This run uses the ASAP7 PDK with modified .lib files. The gates' delay, capacitance and power values were changed, so the results differ from those of the original ASAP7. The other PDK files (.lef, .gds, wire RC) are unchanged.

$ cat src/rtl/high_bus_pkg.sv
// Shared constants and types for the high-bus responder: word width, read-flag bit,
// out-of-range fill value and FSM state encoding.
package high_bus_pkg;

  localparam int BRUST_SIZE_LOG = 2;
  localparam int ADDR_WIDTH     = 16;
  localparam int MEM_DEPTH_LOG  = 4;

  function automatic int data_w_of(input int brust_size_log);
    return 8 * (2 ** brust_size_log);
  endfunction

  function automatic int rd_flag_bit_of(input int addr_width);
    return addr_width - 1;
  endfunction

  localparam int DATA_W      = data_w_of(BRUST_SIZE_LOG);
  localparam int RD_FLAG_BIT = rd_flag_bit_of(ADDR_WIDTH);

  localparam logic [DATA_W-1:0] OOR_FILL = '1;

  typedef enum logic [1:0] {
    ST_IDLE = 2'd0,
    ST_RESP = 2'd1,
    ST_GAP  = 2'd2
  } resp_state_e;

endpackage

$ cat src/rtl/high_bus_responder_if.sv
// High-bus link between the UART bridge (master) and the responder (slave);
// also carries the responder FSM state for observation.
interface high_bus_responder_if #(
  parameter int DW = high_bus_pkg::DATA_W,
  parameter int AW = high_bus_pkg::ADDR_WIDTH
);

  // No backpressure: high_write_valid and high_read_finish are single-cycle pulses that are
  // always consumed; high_read_valid stays high with high_read_data stable until a finish pulse.
  logic [DW-1:0]              high_write_data;
  logic [AW-1:0]              high_write_addr;
  logic                       high_write_valid;
  logic [DW-1:0]              high_read_data;
  logic                       high_read_valid;
  logic                       high_read_finish;
  high_bus_pkg::resp_state_e  fsm_state;

  modport master (
    output high_write_data, high_write_addr, high_write_valid, high_read_finish,
    input  high_read_data, high_read_valid, fsm_state
  );

  modport slave (
    input  high_write_data, high_write_addr, high_write_valid, high_read_finish,
    output high_read_data, high_read_valid, fsm_state
  );

endinterface

$ cat src/rtl/high_bus_responder_resp_regfile.sv
// Small register file: synchronous write, combinational read, cleared by async reset.
module resp_regfile #(
  parameter int DW        = 32,
  parameter int DEPTH_LOG = 4
) (
  input  logic                 clk,
  input  logic                 rst,
  input  logic                 we,
  input  logic [DEPTH_LOG-1:0] waddr,
  input  logic [DW-1:0]        wdata,
  input  logic [DEPTH_LOG-1:0] raddr,
  output logic [DW-1:0]        rdata
);

  localparam int DEPTH = 2 ** DEPTH_LOG;

  logic [DW-1:0] mem_q [DEPTH];
  logic [DW-1:0] mem_d [DEPTH];

  always_comb begin
    mem_d = mem_q;
    if (we) mem_d[waddr] = wdata;
  end

  always_ff @(posedge clk or posedge rst) begin
    if (rst) begin
      for (int i = 0; i < DEPTH; i++) mem_q[i] <= '0;
    end else begin
      mem_q <= mem_d;
    end
  end

  assign rdata = mem_q[raddr];

endmodule

$ cat src/rtl/high_bus_responder.sv
// Target endpoint of the high bus: register writes, read responses held until finish,
// one pending read slot. HIGH_BUS_RESP_STATUS_EN adds a saturating drop counter.
module high_bus_responder
  import high_bus_pkg::*;
#(
  parameter int BRUST_SIZE_LOG = high_bus_pkg::BRUST_SIZE_LOG,
  parameter int ADDR_WIDTH     = high_bus_pkg::ADDR_WIDTH,
  parameter int MEM_DEPTH_LOG  = high_bus_pkg::MEM_DEPTH_LOG
) (
  input  logic                 clk,
  input  logic                 rst,
  high_bus_responder_if.slave  bus
`ifdef HIGH_BUS_RESP_STATUS_EN
  ,
  output logic [7:0]           drop_cnt
`endif
);

  localparam int DW = data_w_of(BRUST_SIZE_LOG);
  localparam int RB = rd_flag_bit_of(ADDR_WIDTH);
  localparam logic [DW-1:0] FILL = '1;

  resp_state_e             state_q, state_d;
  logic                    rvalid_q, rvalid_d;
  logic [DW-1:0]           rdata_q, rdata_d;
  logic                    slot_full_q, slot_full_d;
  logic [ADDR_WIDTH-2:0]   slot_addr_q, slot_addr_d;

  logic                     is_rd, is_wr, cmd_in_range, we;
  logic [MEM_DEPTH_LOG-1:0] cmd_idx, iss_idx;
  logic [ADDR_WIDTH-2:0]    iss_addr;
  logic                     iss_in_range;
  logic [DW-1:0]            rf_rdata, iss_word;

  assign is_rd        = bus.high_write_valid &  bus.high_write_addr[RB];
  assign is_wr        = bus.high_write_valid & ~bus.high_write_addr[RB];
  assign cmd_idx      = bus.high_write_addr[MEM_DEPTH_LOG-1:0];
  assign cmd_in_range = (bus.high_write_addr[ADDR_WIDTH-2:MEM_DEPTH_LOG] == '0);
  assign we           = is_wr & cmd_in_range;

  // Issue source: the incoming command in IDLE, the pending slot otherwise.
  assign iss_addr     = (state_q == ST_GAP) ? slot_addr_q : bus.high_write_addr[ADDR_WIDTH-2:0];
  assign iss_idx      = iss_addr[MEM_DEPTH_LOG-1:0];
  assign iss_in_range = (iss_addr[ADDR_WIDTH-2:MEM_DEPTH_LOG] == '0);

  resp_regfile #(.DW(DW), .DEPTH_LOG(MEM_DEPTH_LOG)) u_regfile (
    .clk   (clk),
    .rst   (rst),
    .we    (we),
    .waddr (cmd_idx),
    .wdata (bus.high_write_data),
    .raddr (iss_idx),
    .rdata (rf_rdata)
  );

  // A write landing on the same edge as a pending-read issue is forwarded to the response.
  always_comb begin
    iss_word = rf_rdata;
    if (!iss_in_range)                 iss_word = FILL;
    else if (we && cmd_idx == iss_idx) iss_word = bus.high_write_data;
  end

  always_comb begin
    state_d     = state_q;
    rvalid_d    = rvalid_q;
    rdata_d     = rdata_q;
    slot_full_d = slot_full_q;
    slot_addr_d = slot_addr_q;
    case (state_q)
      ST_IDLE: begin
        if (is_rd) begin
          rdata_d  = iss_word;
          rvalid_d = 1'b1;
          state_d  = ST_RESP;
        end
      end
      ST_RESP: begin
        if (is_rd && !slot_full_q) begin
          slot_full_d = 1'b1;
          slot_addr_d = bus.high_write_addr[ADDR_WIDTH-2:0];
        end
        if (bus.high_read_finish) begin
          rvalid_d = 1'b0;
          state_d  = slot_full_d ? ST_GAP : ST_IDLE;
        end
      end
      ST_GAP: begin
        rdata_d     = iss_word;
        rvalid_d    = 1'b1;
        slot_full_d = 1'b0;
        state_d     = ST_RESP;
      end
      default: begin
        state_d  = ST_IDLE;
        rvalid_d = 1'b0;
      end
    endcase
  end

  always_ff @(posedge clk or posedge rst) begin
    if (rst) begin
      state_q     <= ST_IDLE;
      rvalid_q    <= 1'b0;
      rdata_q     <= '0;
      slot_full_q <= 1'b0;
      slot_addr_q <= '0;
    end else begin
      state_q     <= state_d;
      rvalid_q    <= rvalid_d;
      rdata_q     <= rdata_d;
      slot_full_q <= slot_full_d;
      slot_addr_q <= slot_addr_d;
    end
  end

  assign bus.high_read_valid = rvalid_q;
  assign bus.high_read_data  = rdata_q;
  assign bus.fsm_state       = state_q;

`ifdef HIGH_BUS_RESP_STATUS_EN
  logic       rd_drop;
  logic [7:0] drop_cnt_q, drop_cnt_d;

  // GAP always has the slot occupied, so reads arriving there are dropped too.
  assign rd_drop = is_rd && ((state_q == ST_RESP && slot_full_q) || state_q == ST_GAP);

  always_comb begin
    drop_cnt_d = drop_cnt_q;
    if (rd_drop && drop_cnt_q != 8'hFF) drop_cnt_d = drop_cnt_q + 8'd1;
  end

  always_ff @(posedge clk or posedge rst) begin
    if (rst) drop_cnt_q <= 8'd0;
    else     drop_cnt_q <= drop_cnt_d;
  end

  assign drop_cnt = drop_cnt_q;
`endif

endmodule

$ cat src/flat_wrapper.sv
// flat-port wrapper written by rule: the top's interface ports become plain ports
module high_bus_responder_flat import high_bus_pkg::*;
#(
  parameter int BRUST_SIZE_LOG = high_bus_pkg::BRUST_SIZE_LOG,
  parameter int ADDR_WIDTH     = high_bus_pkg::ADDR_WIDTH,
  parameter int MEM_DEPTH_LOG  = high_bus_pkg::MEM_DEPTH_LOG
)
  (clk, rst, bus_high_write_data, bus_high_write_addr, bus_high_write_valid, bus_high_read_finish, bus_high_read_data, bus_high_read_valid, bus_fsm_state);
  high_bus_responder_if bus_i ();
  input  logic clk;
  input  logic rst;
  input wire logic [$bits(bus_i.high_write_data)-1:0] bus_high_write_data;
  input wire logic [$bits(bus_i.high_write_addr)-1:0] bus_high_write_addr;
  input wire logic [$bits(bus_i.high_write_valid)-1:0] bus_high_write_valid;
  input wire logic [$bits(bus_i.high_read_finish)-1:0] bus_high_read_finish;
  output wire logic [$bits(bus_i.high_read_data)-1:0] bus_high_read_data;
  output wire logic [$bits(bus_i.high_read_valid)-1:0] bus_high_read_valid;
  output wire logic [$bits(bus_i.fsm_state)-1:0] bus_fsm_state;
  assign bus_i.high_write_data = bus_high_write_data;
  assign bus_i.high_write_addr = bus_high_write_addr;
  assign bus_i.high_write_valid = bus_high_write_valid;
  assign bus_i.high_read_finish = bus_high_read_finish;
  assign bus_high_read_data = bus_i.high_read_data;
  assign bus_high_read_valid = bus_i.high_read_valid;
  assign bus_fsm_state = bus_i.fsm_state;
  high_bus_responder #(.BRUST_SIZE_LOG(BRUST_SIZE_LOG), .ADDR_WIDTH(ADDR_WIDTH), .MEM_DEPTH_LOG(MEM_DEPTH_LOG)) u_core (.clk(clk), .rst(rst), .bus(bus_i));
endmodule
$ cat config.mk
export PLATFORM = asap7
export DESIGN_NAME = high_bus_responder_flat
export DESIGN_NICKNAME = d
export VERILOG_FILES = /design/src/rtl/high_bus_pkg.sv /design/src/rtl/high_bus_responder_if.sv /design/src/rtl/high_bus_responder_resp_regfile.sv /design/src/rtl/high_bus_responder.sv /design/src/flat_wrapper.sv
export SDC_FILE = /design/constraint.sdc
export NUM_CORES = 1
export LEC_CHECK = 0
export ABC_AREA = 0
export CAP_MARGIN = 30
export CORE_MARGIN = 1
export CORE_UTILIZATION = 57
export CORNER = WC
export DETAILED_ROUTE_END_ITERATION = 8
export DONT_BUFFER_PORTS = 1
export PLACE_DENSITY = 0.83
export SKIP_LAST_GASP = 1
export SYNTH_ARGS = -nofsm -noshare
export SYNTH_HDL_FRONTEND = slang
export SYNTH_HIERARCHICAL = 1
export SYNTH_MINIMUM_KEEP_SIZE = 0
export SYNTH_SLANG_ARGS = --single-unit
export TNS_END_PERCENT = 5
export WC_NLDM_LIB_FILES = /design/modified/asap7sc7p5t_AO_RVT_SS_nldm_211120.lib /design/modified/asap7sc7p5t_INVBUF_RVT_SS_nldm_220122.lib /design/modified/asap7sc7p5t_OA_RVT_SS_nldm_211120.lib /design/modified/asap7sc7p5t_SIMPLE_RVT_SS_nldm_211120.lib /design/modified/asap7sc7p5t_SEQ_RVT_SS_nldm_220123.lib
$ cat constraint.sdc
# times in ps, capacitances in fF
create_clock -name clk -period 3820 [get_ports clk]
set_clock_uncertainty 10 [all_clocks]
set_input_delay 191 -clock clk [delete_from_list [all_inputs] [get_ports clk]]
set_output_delay 191 -clock clk [all_outputs]
set_load 2 [all_outputs]
$ cat asap7_excerpts/config.mk
# Excerpt of asap7/config.mk
# The design's config.mk overrides what is set with ?=.
export DONT_USE_CELLS          = *x1p*_ASAP7* *xp*_ASAP7*
export DONT_USE_CELLS          += SDF* ICG*
export IO_PLACER_H             ?= M4
export IO_PLACER_V             ?= M5
export MIN_ROUTING_LAYER       ?= M2
export MIN_CLK_ROUTING_LAYER   ?= M4
export MAX_ROUTING_LAYER       ?= M7
$ cat asap7_excerpts/tech.lef
# Excerpt of asap7/lef/asap7_tech_1x_201209.lef
LAYER M2
  TYPE ROUTING ;
  DIRECTION HORIZONTAL ;
  WIDTH 0.018 ;
  PITCH 0.045 0.036 ;
END M2
LAYER M3
  TYPE ROUTING ;
  DIRECTION VERTICAL ;
  PITCH 0.036 ;
  WIDTH 0.018 ;
END M3
LAYER M4
  TYPE ROUTING ;
  DIRECTION HORIZONTAL ;
  PITCH 0.048 ;
  WIDTH 0.024 ;
END M4
LAYER M5
  TYPE ROUTING ;
  DIRECTION VERTICAL ;
  PITCH 0.048 ;
  WIDTH 0.024 ;
END M5
LAYER M6
  TYPE ROUTING ;
  DIRECTION HORIZONTAL ;
  PITCH 0.064 ;
  WIDTH 0.032 ;
END M6
LAYER M7
  TYPE ROUTING ;
  DIRECTION VERTICAL ;
  PITCH 0.064 ;
  WIDTH 0.032 ;
  TYPE ROUTING ;
  DIRECTION VERTICAL ;
END M7
# Excerpt of asap7/lef/asap7sc7p5t_28_R_1x_220121a.lef
SITE asap7sc7p5t
  CLASS CORE ;
  SIZE 0.054 BY 0.270 ;
END asap7sc7p5t
$ cat asap7_excerpts/setRC.tcl
# Excerpt of asap7/setRC.tcl
# Resistance in kohm and capacitance in fF, per um of wire. Final timing uses extracted values instead.
set_layer_rc -layer M2 -resistance 4.62311E-02 -capacitance 1.84542E-01
set_layer_rc -layer M3 -resistance 3.63251E-02 -capacitance 1.53955E-01
set_layer_rc -layer M4 -resistance 2.03083E-02 -capacitance 1.89434E-01
set_layer_rc -layer M5 -resistance 1.93005E-02 -capacitance 1.71593E-01
set_layer_rc -layer M6 -resistance 1.18619E-02 -capacitance 1.76146E-01
set_layer_rc -layer M7 -resistance 1.25311E-02 -capacitance 1.47030E-01
set_wire_rc -signal -resistance 3.23151E-02 -capacitance 1.73323E-01
set_wire_rc -clock -resistance 5.13971E-02 -capacitance 1.44549E-01
$ cat asap7_excerpts/modified/cells.lib
/* Modified .lib (not the original ASAP7 values) */
/* An excerpt, not the whole library; the values are the modified ones that the flow read. It holds,
   for a selection of cell families, the type with the most instances after synthesis (run 1). It
   also covers part of the worst setup path after synthesis (run 1). Delay tables are given for some
   arcs of that path, cut to the rows and columns near its slews and loads. Where several tables fit
   an arc's edges, the slowest sets its delay; tables that set no delay on this path are left out.
   The other tables are samples, cut to their first index points. All files have the units and
   conditions of the first. Everything else is left out. */
/* /design/modified/asap7sc7p5t_AO_RVT_SS_nldm_211120.lib (modified) */
library (asap7sc7p5t_AO_RVT_SS_nldm_211120) {
  delay_model : table_lookup;
  capacitive_load_unit (1,ff);
  leakage_power_unit : "1pW";
  time_unit : "1ps";
  voltage_unit : "1V";
  input_threshold_pct_fall : 50;
  input_threshold_pct_rise : 50;
  nom_voltage : 0.63;
  output_threshold_pct_fall : 50;
  output_threshold_pct_rise : 50;
  slew_lower_threshold_pct_fall : 10;
  slew_lower_threshold_pct_rise : 10;
  slew_upper_threshold_pct_fall : 90;
  slew_upper_threshold_pct_rise : 90;
  lu_table_template (delay_template_7x7_x1) {
    variable_1 : input_net_transition;
    variable_2 : total_output_net_capacitance;
  }
  cell (AO21x1_ASAP7_75t_R) {
    area : 0.08748;
    leakage_power () {
      value : 2776.29;
    }
    pin (Y) {
      direction : output;
      function : "(A1 * A2) + (B)";
      timing () {
        related_pin : "A1";
        timing_sense : positive_unate;
        timing_type : combinational;
        cell_rise (delay_template_7x7_x1) {
          index_1 ("5, 10");
          index_2 ("0.72, 1.44, 2.88");
          values ( \
            "22.568, 27.3703, 36.218", \
            "23.7228, 28.528, 37.3744" \
          );
        }
      }
    }
    pin (A1) {
      direction : input;
      capacitance : 0.535086;
    }
    pin (A2) {
      direction : input;
      capacitance : 0.549382;
    }
    pin (B) {
      direction : input;
      capacitance : 0.550307;
    }
  }
}
/* /design/modified/asap7sc7p5t_INVBUF_RVT_SS_nldm_220122.lib (modified) */
library (asap7sc7p5t_INVBUF_RVT_SS_nldm_211120) {
  lu_table_template (delay_template_7x7_x1) {
    variable_1 : input_net_transition;
    variable_2 : total_output_net_capacitance;
  }
  cell (BUFx2_ASAP7_75t_R) {
    area : 0.0729;
    leakage_power () {
      value : 4035.83;
    }
    pin (Y) {
      direction : output;
      function : "A";
    }
    pin (A) {
      direction : input;
      capacitance : 0.51663;
    }
  }
  cell (BUFx3_ASAP7_75t_R) {
    area : 0.08748;
    pin (Y) {
      direction : output;
      function : "A";
      timing () {
        related_pin : "A";
        timing_sense : positive_unate;
        timing_type : combinational;
        cell_fall (delay_template_7x7_x1) {
          index_1 ("20, 40, 80");
          index_2 ("5.76, 11.52");
          values ( \
            "28.5652, 35.8657", \
            "33.6375, 40.935", \
            "41.7885, 49.249" \
          );
        }
      }
    }
    pin (A) {
      direction : input;
      capacitance : 0.599461;
    }
  }
  cell (INVx1_ASAP7_75t_R) {
    area : 0.04374;
    leakage_power () {
      value : 841.518;
    }
    pin (Y) {
      direction : output;
      function : "!A";
    }
    pin (A) {
      direction : input;
      capacitance : 0.520889;
    }
  }
  cell (INVx2_ASAP7_75t_R) {
    area : 0.05832;
    pin (Y) {
      direction : output;
      function : "!A";
      timing () {
        related_pin : "A";
        timing_sense : negative_unate;
        timing_type : combinational;
        cell_fall (delay_template_7x7_x1) {
          index_1 ("10, 20, 40");
          index_2 ("2.88, 5.76");
          values ( \
            "15.2108, 23.4472", \
            "19.6512, 27.8591", \
            "26.7141, 36.8668" \
          );
        }
      }
    }
    pin (A) {
      direction : input;
      capacitance : 0.998424;
    }
  }
}
/* /design/modified/asap7sc7p5t_OA_RVT_SS_nldm_211120.lib (modified) */
library (asap7sc7p5t_OA_RVT_SS_nldm_211120) {
  lu_table_template (delay_template_7x7_x1) {
    variable_1 : input_net_transition;
    variable_2 : total_output_net_capacitance;
  }
  power_lut_template (power_template_7x7_x1) {
    variable_1 : input_transition_time;
    variable_2 : total_output_net_capacitance;
  }
  cell (OA21x2_ASAP7_75t_R) {
    area : 0.10206;
    leakage_power () {
      value : 3543.87;
    }
    pin (Y) {
      direction : output;
      function : "(A1 * B) + (A2 * B)";
      timing () {
        related_pin : "B";
        timing_sense : positive_unate;
        timing_type : combinational;
        when : "(A1 * !A2)";
        cell_rise (delay_template_7x7_x1) {
          index_1 ("10, 20, 40");
          index_2 ("1.44, 2.88");
          values ( \
            "37.3184, 43.9106", \
            "40.1713, 46.7763", \
            "45.8137, 52.4148" \
          );
        }
      }
      internal_power () {
        related_pin : "B";
        when : "(!A1 * A2)";
        rise_power (power_template_7x7_x1) {
          index_1 ("5, 10, 20");
          index_2 ("1.44, 2.88, 5.76");
          values ( \
            "0.134901, 0.140827, 0.146348", \
            "0.133013, 0.138731, 0.144347", \
            "0.129826, 0.135003, 0.140611" \
          );
        }
      }
    }
    pin (A1) {
      direction : input;
      capacitance : 0.497615;
    }
    pin (A2) {
      direction : input;
      capacitance : 0.526636;
    }
    pin (B) {
      direction : input;
      capacitance : 0.51566;
    }
  }
}
/* /design/modified/asap7sc7p5t_SIMPLE_RVT_SS_nldm_211120.lib (modified) */
library (asap7sc7p5t_SIMPLE_RVT_SS_nldm_211120) {
  lu_table_template (delay_template_7x7_x1) {
    variable_1 : input_net_transition;
    variable_2 : total_output_net_capacitance;
  }
  power_lut_template (power_template_7x7_x1) {
    variable_1 : input_transition_time;
    variable_2 : total_output_net_capacitance;
  }
  cell (AND2x2_ASAP7_75t_R) {
    area : 0.08748;
    leakage_power () {
      value : 4652.43;
    }
    pin (Y) {
      direction : output;
      function : "(A * B)";
      timing () {
        related_pin : "A";
        timing_sense : positive_unate;
        timing_type : combinational;
        cell_rise (delay_template_7x7_x1) {
          index_1 ("5, 10");
          index_2 ("1.44, 2.88");
          values ( \
            "28.6149, 34.3525", \
            "30.0569, 35.7917" \
          );
        }
      }
    }
    pin (A) {
      direction : input;
      capacitance : 0.496721;
    }
    pin (B) {
      direction : input;
      capacitance : 0.544331;
    }
  }
  cell (NAND2x1_ASAP7_75t_R) {
    area : 0.08748;
    leakage_power () {
      value : 2151.99;
    }
    pin (Y) {
      direction : output;
      function : "(!A) + (!B)";
      timing () {
        related_pin : "B";
        timing_sense : negative_unate;
        timing_type : combinational;
        cell_rise (delay_template_7x7_x1) {
          index_1 ("5, 10, 20, 40");
          index_2 ("0.72, 1.44");
          values ( \
            "9.89952, 13.8164", \
            "11.1689, 15.1306", \
            "14.0384, 17.8558", \
            "18.4844, 23.5102" \
          );
        }
      }
      internal_power () {
        related_pin : "B";
        rise_power (power_template_7x7_x1) {
          index_1 ("5, 10");
          index_2 ("0.72, 1.44");
          values ( \
            "0.195091, 0.201193", \
            "0.187079, 0.194719" \
          );
        }
      }
    }
    pin (A) {
      direction : input;
      capacitance : 0.860156;
    }
    pin (B) {
      direction : input;
      capacitance : 0.859733;
    }
  }
  cell (NOR2x1_ASAP7_75t_R) {
    area : 0.08748;
    leakage_power () {
      value : 2326.35;
    }
    pin (Y) {
      direction : output;
      function : "(!A * !B)";
    }
    pin (A) {
      direction : input;
      capacitance : 0.864989;
    }
    pin (B) {
      direction : input;
      capacitance : 0.879202;
    }
  }
  cell (NOR2x2_ASAP7_75t_R) {
    area : 0.1458;
    pin (Y) {
      direction : output;
      function : "(!A * !B)";
      timing () {
        related_pin : "A";
        timing_sense : negative_unate;
        timing_type : combinational;
        cell_rise (delay_template_7x7_x1) {
          index_1 ("40, 80, 160");
          index_2 ("2.88, 5.76");
          values ( \
            "26.1481, 35.5309", \
            "31.8937, 43.2831", \
            "38.4144, 53.1597" \
          );
        }
      }
    }
    pin (A) {
      direction : input;
      capacitance : 1.66532;
    }
    pin (B) {
      direction : input;
      capacitance : 1.77304;
    }
  }
  cell (OR5x1_ASAP7_75t_R) {
    area : 0.11664;
    leakage_power () {
      value : 2016.54;
    }
    pin (Y) {
      direction : output;
      function : "(A) + (B) + (C) + (D) + (E)";
      timing () {
        related_pin : "C";
        timing_sense : positive_unate;
        timing_type : combinational;
        cell_fall (delay_template_7x7_x1) {
          index_1 ("20, 40, 80");
          index_2 ("0.72, 1.44");
          values ( \
            "87.6614, 96.4931", \
            "91.8916, 100.75", \
            "100.017, 108.936" \
          );
        }
      }
    }
    pin (A) {
      direction : input;
      capacitance : 0.57967;
    }
    pin (B) {
      direction : input;
      capacitance : 0.521687;
    }
    pin (C) {
      direction : input;
      capacitance : 0.519833;
    }
    pin (D) {
      direction : input;
      capacitance : 0.521369;
    }
    pin (E) {
      direction : input;
      capacitance : 0.566004;
    }
  }
  cell (TIEHIx1_ASAP7_75t_R) {
    area : 0.04374;
    leakage_power () {
      value : 1.42194;
    }
    pin (H) {
      direction : output;
      function : "1";
    }
  }
  cell (XNOR2x2_ASAP7_75t_R) {
    area : 0.16038;
    leakage_power () {
      value : 5116.74;
    }
    pin (Y) {
      direction : output;
      function : "(A * B) + (!A * !B)";
      timing () {
        related_pin : "A";
        timing_sense : positive_unate;
        timing_type : combinational;
        when : "B";
        cell_rise (delay_template_7x7_x1) {
          index_1 ("5, 10");
          index_2 ("1.44, 2.88, 5.76");
          values ( \
            "42.8604, 50.7704, 64.4373", \
            "44.6392, 52.5519, 66.2202" \
          );
        }
      }
    }
    pin (A) {
      direction : input;
      capacitance : 0.739797;
    }
    pin (B) {
      direction : input;
      capacitance : 0.704209;
    }
  }
}
/* /design/modified/asap7sc7p5t_SEQ_RVT_SS_nldm_220123.lib (modified) */
library (asap7sc7p5t_SEQ_RVT_SS_nldm_220123) {
  lu_table_template (delay_template_7x7) {
    variable_1 : input_net_transition;
    variable_2 : total_output_net_capacitance;
  }
  power_lut_template (passive_power_template_7x1) {
    variable_1 : input_transition_time;
  }
  cell (DFFASRHQNx1_ASAP7_75t_R) {
    area : 0.37908;
    leakage_power () {
      value : 8809.66;
    }
    pin (QN) {
      direction : output;
      function : "IQN";
      timing () {
        related_pin : "CLK";
        timing_sense : non_unate;
        timing_type : rising_edge;
        cell_rise (delay_template_7x7) {
          index_1 ("5, 10");
          index_2 ("0.72, 1.44, 2.88");
          values ( \
            "76.9193, 85.2127, 98.9649", \
            "78.7982, 87.1066, 100.855" \
          );
        }
      }
    }
    pin (CLK) {
      direction : input;
      capacitance : 0.546817;
      internal_power () {
        when : "(!D * !RESETN * !SETN * !QN)";
        rise_power (passive_power_template_7x1) {
          index_1 ("5, 10, 20");
          values ( \
            "0.297175, 0.294974, 0.291488" \
          );
        }
      }
    }
    pin (D) {
      direction : input;
      capacitance : 0.665042;
    }
    pin (RESETN) {
      direction : input;
      capacitance : 0.887072;
    }
    pin (SETN) {
      direction : input;
      capacitance : 1.29328;
    }
    ff (IQN,IQNN) {
      clear : "!SETN";
      clocked_on : "CLK";
      next_state : "!D";
      preset : "!RESETN";
    }
  }
}
The following results are with the modified .lib, not the original.
* After elaboration in Yosys (flattened, before gate mapping) *
Cells that the tools add are included.

word-level totals
  word-level logic and storage cells = 68
  output and inout port bits = 35
  flip-flop bits (word level) = 563

operators by class
  magnitude comparators = 3
  equal/unequal tests = 5
  reductions and logical operators = 12
  bitwise logic cells = 6
  mux-type cells = 21

operator list
  cell                  count
  $bwmux W512           1
  $mux W32              6
  $bmux W32 S4          1
  $demux W32 S4         1
  $pmux W32 S2          1
  $logic_not A11 Y1     2
  $mux W15              1
  $ge A5 B5 Y1 const B  2
  $not A4 Y5            2
  $mux W2               3
  $pmux W2 S3           1
  $reduce_and A2 Y1     3
  $lt A5 B1 Y1 const B  1
  $eq A4 B4 Y1          1
  $mux W1               4
  $reduce_bool A2 Y1    2
  $and A1 B1 Y1         3
  $logic_and A1 B1 Y1   3
  $pmux W1 S3           1
  $eq A2 B1 Y1 const B  1
  $eq A2 B2 Y1 const B  1
  $logic_not A2 Y1      1
  $ne A2 B1 Y1 const B  1
  $ne A2 B2 Y1 const B  1
  other kinds (3)       3

* Logic depth before layout (Yosys ltp) *
Gate-level depths: netlist (run 1).

  depth after elaboration = 10
  depth in mapped cells = 13
  depth with buffers taken out = 10

* By module *
Netlist (run 1), hierarchy kept.

by module, submodules not included
  module              times used  area an instance (um^2)  cells each
  resp_regfile        1           395.774                  2676
  high_bus_responder  1           44.411                   303

* Worst setup path before layout (run 1) *
No wires, ideal clock.

  path type = input to register
  start point = in bus_high_write_addr[7]
  end point = reg u_core/u_regfile/mem_q[500] (netlist bit)
  stages = 10
  required time = 3774.4 ps
  setup time = 35.6 ps
  buffers on the path = 3
  data arrival time = 669.0 ps
  setup slack = 3105.4 ps
  cell sequence = OR4x1 > OR5x1 > NOR2x2 > BUFx6f > INVx2 > OR5x1 > BUFx3 > BUFx4f > NAND2x1 > OA21x2

on the way
  word-level cells in the longest chain between the ends = 2

RTL lines
  element               line                                   RTL
  start, declared       flat_wrapper.sv:13                     input wire logic [$bits(bus_i.high_write_addr)-1:0] bus_high_write_addr;
  $logic_not A11 Y1     high_bus_responder.sv:38               assign cmd_in_range = (bus.high_write_addr[ADDR_WIDTH-2:MEM_DEPTH_LOG] == '0);
  $and A1 B1 Y1         high_bus_responder.sv:39               assign we = is_wr & cmd_in_range;
  net u_core.we         high_bus_responder.sv:29               logic is_rd, is_wr, cmd_in_range, we;
  end signal, assigned  high_bus_responder_resp_regfile.sv:29  mem_q <= mem_d;
  end, declared         high_bus_responder_resp_regfile.sv:17  logic [DW-1:0] mem_q [DEPTH];

The timed path passes the listed nets, and every way through them passes these cells.
A chain may end at the register's enable or synchronous reset.

* Final worst setup path (run 1) *
  start point = reg u_core.state_q[1] (netlist: u_core/bus.fsm_state[1])
  end point = reg u_core.rdata_q[30] (netlist: u_core/bus.high_read_data[30])

on the way
  word-level cells in the longest chain between the ends = 10

RTL lines
  element                                         line                                   RTL
  start, declared                                 high_bus_responder.sv:23               resp_state_e state_q, state_d;
  start signal, assigned                          high_bus_responder.sv:108              state_q <= state_d;
  $eq A2 B2 Y1 *                                  high_bus_responder.sv:42               assign iss_addr = (state_q == ST_GAP) ? slot_addr_q : bus.high_write_addr[ADDR_WIDTH-2:0];
  $mux W15 *                                      high_bus_responder.sv:42
  net u_core.iss_addr[1]                          high_bus_responder.sv:31               logic [ADDR_WIDTH-2:0] iss_addr;
  $not A4 Y5 (implied by the code) *              high_bus_responder_resp_regfile.sv:33  assign rdata = mem_q[raddr];
  $bmux W32 S4 *                                  high_bus_responder_resp_regfile.sv:33
  $mux W32 (implied by the code) * (2 in series)  high_bus_responder_resp_regfile.sv:33
  net u_core.rf_rdata[30]                         high_bus_responder.sv:33               logic [DW-1:0] rf_rdata, iss_word;
  $mux W32 *                                      high_bus_responder.sv:60               else if (we && cmd_idx == iss_idx) iss_word = bus.high_write_data;
  $mux W32 *                                      high_bus_responder.sv:59               if (!iss_in_range) iss_word = FILL;
  $mux W32                                        high_bus_responder.sv:71               if (is_rd) begin
  $pmux W32 S2 *                                  high_bus_responder.sv:69               case (state_q)
  end signal, assigned                            high_bus_responder.sv:110              rdata_q <= rdata_d;
  end, declared                                   high_bus_responder.sv:25               logic [DW-1:0] rdata_q, rdata_d;

The timed path passes the listed nets; every way through them passes the cells marked *. The select of a mux whose other input is x is not followed.

* The excerpt's cells in the synthesized netlist (run 1) *
cells by type
  cell              count  area of all instances (um^2)
  NAND2x1           825    72.171
  DFFASRHQNx1       562    213.043
  OA21x2            527    53.786
  INVx1             295    12.903
  BUFx2             160    11.664
  BUFx3             48     4.199
  AND2x2            33     2.887
  OR5x1             8      0.933
  AO21x1            6      0.525
  NOR2x1            6      0.525
  XNOR2x2           4      0.642
  INVx2             4      0.233
  TIEHIx1           2      0.087
  NOR2x2            1      0.146
  other types (17)  498    66.441
  total             2979   440.185

* Worst setup path after synthesis (run 1), arc by arc *
No wires, ideal clock.

start of the path
  path type = input to register
  arrival at the input port = 191.0 ps

arcs
  cell     arc     edge in and out  slew at the input (ps)  fanout  output load (fF)  cell delay (ps)
  OR4x1    D -> Y  fall -> fall     0.0                     1       0.57              68.1
  OR5x1    E -> Y  fall -> fall     25.9                    3       3.37              119.9
  NOR2x2   A -> Y  fall -> rise     67.0                    6       4.04              34.4
  BUFx6f   A -> Y  rise -> rise     43.8                    12      8.08              29.2
  INVx2    A -> Y  rise -> fall     19.0                    8       4.44              23.7
  OR5x1    C -> Y  fall -> fall     29.5                    1       0.60              88.2
  BUFx3    A -> Y  fall -> fall     31.0                    10      8.48              34.8
  BUFx4f   A -> Y  fall -> fall     25.7                    10      7.93              29.9
  NAND2x1  B -> Y  fall -> rise     19.7                    1       0.52              12.9
  OA21x2   B -> Y  rise -> rise     21.0                    1       0.67              36.9

end of the path
  data arrival time = 669.0 ps
  required time = 3774.4 ps
  setup slack = 3105.4 ps

The following results are with the modified .lib, not the original.
==> flow_summary.yaml, run 1 <==
outcome:
  status: "finished clean"
clock_tree:
  tritoncts: "done"
  cts_resized: 0
  root_buffer: "BUFx8"
  clk_pin_slew_ps: 17
  cts_buffer_depth: 3
  postCtsSetupBuffers: 0
  cts_hold_buf: 0
  cts_made_buffers: 34
  clkSinkCount: 562
  htree_levels: 2
  clk_latency_ps: 97
sta:
  maxSlewViolCount: 0
  period_minus_slack_ps: 995.2
  clock.fmax_mhz: 1005
  period_share_pct: 26.05
  setup_viol: 0
  rsz0062_at_grt: "no"
  fin_setup_tns_ps: 0
  worst_slew_pin_slew_ps: 287.8
  hold_viol_final: 0
  max_slew_margin_pct: 10.06
drt:
  route.detailed.drc: 0
  drt.antenna.violating_nets: 0
  vias: 28890
  first_pass_iters: 4
  wl_per_cell_microns: 2.512
  routed_wl_microns: 9154
  drtIter0Drc: 962
  via_per_inst: 7.928
die:
  die-area_sq_um: 887.4
  core_area_sq_um: 764.4
  chipWidth_microns: 29.79
  num_rows: 102
  start_util_pct: 57.59
  fp.dieH_microns: 29.79
  io_pins: 87
placed_design:
  dpl.hpwl_microns: 5195
  gp_congestion: 0.5748
  io_buffers: 0
  place_inst: 3582
worst_setup_path:
  critPathRequiredTime_ps: 3892
  slowest_delay_ps: 122
  start_kind: "flop"
  worstPathCellList: "INVx1 -> NAND2x1 -> NOR2x1 -> AO21x2 -> BUFx5 -> BUFx5 -> NAND2x1 -> OA211x2 -> OA33x2 -> AND2x4 -> AND2x2 -> OA31x2"
  critical_path_class: "reg -> reg"
  critical_path_arrival_ps: 1067
  end_kind: "flop"
  critPathSlowestCell: "AO21x2"
  crit_path_max_fanout: 119
run:
  max_cap_viol_count: 0
power_and_ir_drop:
  vdd_drop_max_mv: 0.4221
  p_leak_nw: 9223
  power_density_nw_per_um2: 773.9
  finalPower_w: 0.0003604
global_routing:
  overflow: 0
  grt_pass1_vias: 24810
  grt_max_degree: 120
  grt_usage_pct: 12.11
  grt_pass1_wl_microns: 13950
synth:
  avgSynthCellArea_sq_um: 0.1478
  synth_cells: 2979
  syn_area_sq_um: 440.2
  synth-seq-cells: 562
  synth-seq-area-share_pct: 48.40
  yosysWarnings: 34
  ys_types: 31
worst_hold_path:
  hp-class: "in -> reg"
cells_and_area:
  antennaDiodeCount: 0
  syn_to_final_growth_pct: 5.783
  fin_nets: 3416
  final_util_pct: 60.92
  final_cell_count_no_fill: 3644
  drive_gt1_share_pct: 31.79
## report_power, final
group | switching, W | leakage [nW] | total [W] | internal (W)
clock | 0.0000548 | 641 | 0.000112 | 0.0000562
combinational | 0.0000356 | 4770 | 0.0000720 | 0.0000317
sequential | 0.00000185 | 3810 | 0.000177 | 0.000171
total | 0.0000923 | 9220 | 0.000360 | 0.000259
## path summary, 6_finish.rpt
path / start / to / slack, ps / cells past startpoint
min in group asynchronous: rst / u_core/u_regfile/mem_q[92] / 93 / 1
worst min-delay path: bus_high_read_finish / u_core/bus.fsm_state[1] / 89 / 1
max in group asynchronous: rst / u_core/u_regfile/mem_q[193] / 3338 / 3
worst min register to register: u_core/u_regfile/mem_q[116] / u_core/u_regfile/mem_q[116] / 92 / 2
worst max register to register: u_core/bus.fsm_state[1] / u_core/bus.high_read_data[30] / 2825 / 12
worst max-delay path: u_core/bus.fsm_state[1] / u_core/bus.high_read_data[30] / 2825 / 12
## stage by stage
step,cell area (sq um),setup slack [ps],hold WS [ps]
detailed placement,450.7,2865,92.06
global route,465.6,2807,81.95
floorplan,464.7,1766,89.31
finish,465.6,2825,88.94
global placement,450.7,2872,91.53
CTS,465.1,2864,84.81
## registers in the layout, indices dropped and copies added, names as in the netlist
signal	cells
u_core/slot_full_q	1
u_core/bus.fsm_state	2
u_core/bus.high_read_data	32
u_core/u_regfile/mem_q	512
u_core/slot_addr_q	15
## routing by layer
metal / global-route usage (%) / vias up / wire length, microns
M2: 31.20 / 16130 / 3024
M3: 24.15 / 2584 / 4379
M4: 2.744 / 112 / 1592
M6: 0 / 0 / 4
M5: 1.646 / 2 / 152
M7: 0 / - / 0
M1: - / 10060 / -
## worst max-delay path, delay by kind of cell, from the launching register on
kind                   cells  cell delay (ps)
DFF                        1              108
and+or+nand+nor            5              164
buffers and inverters      3              303
AOI/OAI and AO/OA          4              308
## cell usage after synthesis, drive strengths merged
cell,count,share of area [%]
NAND2,825,16
DFFASRHQN,562,48
OA21,527,12
INV,300,3.0
BUF,265,5.9
OA211,256,6.8
AND2,65,1.7
OA33,64,2.1
AND3,32,0.64
OA31,32,1.6
OR5,8,0.21
NOR2,7,0.15
OR4,7,0.16
AO21,6,0.12
OR3,6,0.12
XNOR2,4,0.15
AND4,3,0.070
OR2,3,0.060
AND5,2,0.053
TIEHI,2,0.020
AO211,1,0.053
AOI21,1,0.026
NAND3,1,0.036
## cell families after synthesis
group	synth area share [%]
and+or+nand+nor	19.61
AOI/OAI and AO/OA	22.91
buffers and inverters	8.913
other	0.01987
DFF	48.40
xor gates and xnor gates	0.1457
## final cells by class
type,count,area (sq um)
clock buffer,55,13.88
clock inverter,5,0.4520
fill,3562,298.8
inverter,300,13.37
multi-input combinational,1850,187.9
sequential,562,213.0
tap,256,7.465
tie,562,24.58
timing repair buffer,54,4.986
## placed cells by master (no fill, tap or decap)
cell / netlist / final
BUFx16f: 0 / 33
AOI21x1: 1 / 1
AND2x4: 32 / 32
NOR2x1: 6 / 6
AO21x2: 0 / 3
INVx2: 4 / 3
AND3x1: 32 / 32
BUFx5: 0 / 9
INVx5: 0 / 1
DFFASRHQNx1: 562 / 562
OA21x2: 527 / 527
NOR2x2: 1 / 1
OA33x2: 64 / 64
BUFx2: 160 / 32
OR4x1: 7 / 7
BUFx12f: 21 / 5
NAND3x1: 1 / 1
AND4x1: 3 / 3
TIEHIx1: 2 / 562
BUFx4: 0 / 8
INVx4: 1 / 1
OA211x2: 256 / 256
AO211x2: 1 / 1
AO21x1: 6 / 3
AND5x1: 2 / 2
BUFx8: 0 / 5
AND2x2: 33 / 33
OA31x2: 32 / 32
INVx1: 295 / 293
BUFx3: 48 / 10
BUFx6f: 15 / 7
NAND2x1: 825 / 825
OR2x2: 3 / 3
OR3x1: 6 / 6
INVx3: 0 / 4
INVx6: 0 / 3
XNOR2x2: 4 / 4
OR5x1: 8 / 8
Power figures use the tool's default switching activity.
==> run 2, diff against run 1 <==
PLACE_DENSITY = 0.8   (was 0.83)
clock period = 1030 ps   (was 3820 ps; I/O delays follow)
The following results are with the modified .lib, not the original.
==> run 2 against run 1 <==
Effect of this change: combinational power increased to 3.8 times the previous value; maximum frequency increased by 27%; non-clock buffer count increased by 88; clock-buffer cell count decreased by 3; largest cell class unchanged; clock power increased to 3.7 times the previous value; sequential power increased to 3.6 times the previous value; power increased to 3.7 times the previous value; largest power group unchanged; die area unchanged; utilization increased by 0.91 points; final cell count increased by 2.3%; first-iteration DRC count decreased by 0.31%; register-to-register slack got worse by 2600 ps.
==> flow_summary.yaml, run 2 (same netlist as run 1, synthesis figures left out) <==
die:
  die-area_sq_um: 887.4
  fp.dieH_microns: 29.79
  chipWidth_microns: 29.79
  num_rows: 102
  start_util_pct: 57.59
  core_area_sq_um: 764.4
  io_pins: 87
power_and_ir_drop:
  comb_power_share_pct: 20.8
  power_density_nw_per_um2: 2824
  power_frac_seq_pct: 48.3
  power.internal_w: 0.0009709
  vdd_drop_max_mv: 1.530
  power.switching_w: 0.0003542
  switching_share_pct: 26.54
  power_frac_clock_pct: 30.9
  p_leak_nw: 9412
sta:
  rsz0062_at_grt: "no"
  period_share_pct: 75.81
  hold_viol_final: 0
  max_slew_margin_pct: 3.747
  worst_slack_ps: 249.1
  worst_hold_slack_ps: 7.904
  period_minus_slack_ps: 780.9
  clock.fmax_mhz: 1281
  worst_slew_pin_slew_ps: 308.0
  setup_viol: 0
  maxSlewViolCount: 0
  fin_setup_tns_ps: 0
placed_design:
  place_ws_ps: 285.3
  dpl_cell_area_sq_um: 451.4
  io_buffers: 0
  dpl.hpwl_microns: 5195
  gp_congestion: 0.5666
global_routing:
  overflow: 0
  grt_usage_pct: 12.74
  grt_pass1_wl_microns: 14480
  grt_pass1_vias: 25250
  grt_max_degree: 129
clock_tree:
  tritoncts: "done"
  root_buffer: "BUFx8"
  clkSinkCount: 562
  clk_latency_ps: 95
  cts_buffer_depth: 3
  htree_levels: 2
  clk_pin_slew_ps: 18
  cts_made_buffers: 35
  postCtsSetupBuffers: 0
cells_and_area:
  syn_to_final_growth_pct: 7.356
  top_register: "u_core/u_regfile/mem_q"
  fin_nets: 3505
  drive_gt1_share_pct: 33.46
  antennaDiodeCount: 0
  final_common_cell: "NAND2x1"
  stdcell_area_sq_um: 472.6
  final_cell_mix: "NAND2x1, DFFASRHQNx1, TIEHIx1, OA21x2, INVx1"
  largest_reg_flops: 512
drt:
  drtIter0Drc: 959
  drt.antenna.violating_nets: 0
  wl_per_cell_microns: 2.562
  route.detailed.drc: 0
  routed_wl_microns: 9552
  first_pass_iters: 4
  vias: 29670
  via_per_inst: 7.957
worst_setup_path:
  worstPathCellList: "INVx1 -> NAND2x1 -> NOR2x1 -> AO21x2 -> BUFx5 -> BUFx6f -> OA211x2 -> OA33x2 -> AND2x4 -> AND2x2 -> OA31x2"
  critPathRequiredTime_ps: 1100
  crit_path_max_fanout: 94
  crit_end: "u_core/bus.high_read_data[18]"
  slowest_delay_ps: 100
  r2r_start: "u_core/bus.fsm_state[1]"
  critical_path_class: "reg -> reg"
  startpoint: "u_core/bus.fsm_state[1]"
  rr_worst_depth: 11
  reg2reg_to: "u_core/bus.high_read_data[18]"
  critPathSlowestCell: "DFFASRHQNx1"
  timing.reg2reg.setup_slack_ps: 249
  start_kind: "flop"
  critical_path_arrival_ps: 850
  end_kind: "flop"
run:
  max_cap_viol_count: 0
outcome:
  status: "finished clean"
worst_hold_path:
  hp-class: "in -> reg"
  whs_path_depth: 2
[run 2: per-stage QoR]
step / utilization, % / cells / total power, W
CTS: 61.81 / 3728 / 0.001330
floorplan: - / 3539 / 0.0009185
finish: 61.82 / 3729 / 0.001334
detailed placement: 59.05 / 3582 / 0.0009083
global route: 61.82 / 3729 / 0.001359
global placement: 59.05 / 3582 / 0.0009074
[run 2: area by class of cell]
type,count,area [sq um]
multi-input cells,1850,187.9
inverters,300,13.47
fillers,3642,291.8
repair buffers,142,11.63
well taps,256,7.465
tie cells,562,24.58
flip-flops and latches,562,213.0
clock inverters,5,0.6998
clock buffers,52,13.81
[run 2: worst max-delay path: cells and delay by family (launching register included)]
family	cells	cell delay, ps
buffers and inverters	3	159
DFF	1	100
and+or+nand+nor	4	158
AOI/OAI and AO/OA	4	288
[run 2: power by group through the flow]
stage | Clock, W | Combinational (W) | Sequential (W)
final | 0.000412 | 0.000277 | 0.000645
after global routing | 0.000428 | 0.000286 | 0.000645
after CTS | 0.000413 | 0.000273 | 0.000645
after detailed placement | 0 | 0.000252 | 0.000656
after global placement | 0 | 0.000252 | 0.000656
after floorplan | 0 | 0.000252 | 0.000667
[run 2: worst min-delay path by stage]
| stage | startpoint | end | slack (ps) |
|---|---|---|---|
| after global placement | rst | u_core/u_regfile/mem_q[347] | 42 |
| after global routing | bus_high_write_data[27] | u_core/u_regfile/mem_q[59] | 1 |
| after CTS | bus_high_write_data[18] | u_core/u_regfile/mem_q[82] | 2 |
| after floorplan | bus_high_read_finish | u_core/bus.fsm_state[1] | 46 |
| final | bus_high_write_data[18] | u_core/u_regfile/mem_q[82] | 8 |
| after detailed placement | rst | u_core/u_regfile/mem_q[154] | 44 |
[run 2: what timing repair did]
item                       CTS  global route
hold buffers                89             1
setup endpoints to repair    0             0
hold endpoints to repair   661             1
[run 2: metal layers]
layer | wire length [microns] | vias to the layer above | track usage, %
M5 | 148 | 2 | 1.641
M7 | 0 | - | 0
M2 | 3148 | 16580 | 32.03
M6 | 0 | 0 | 0
M3 | 4568 | 2705 | 25.26
M1 | - | 10230 | -
M4 | 1687 | 153 | 3.967
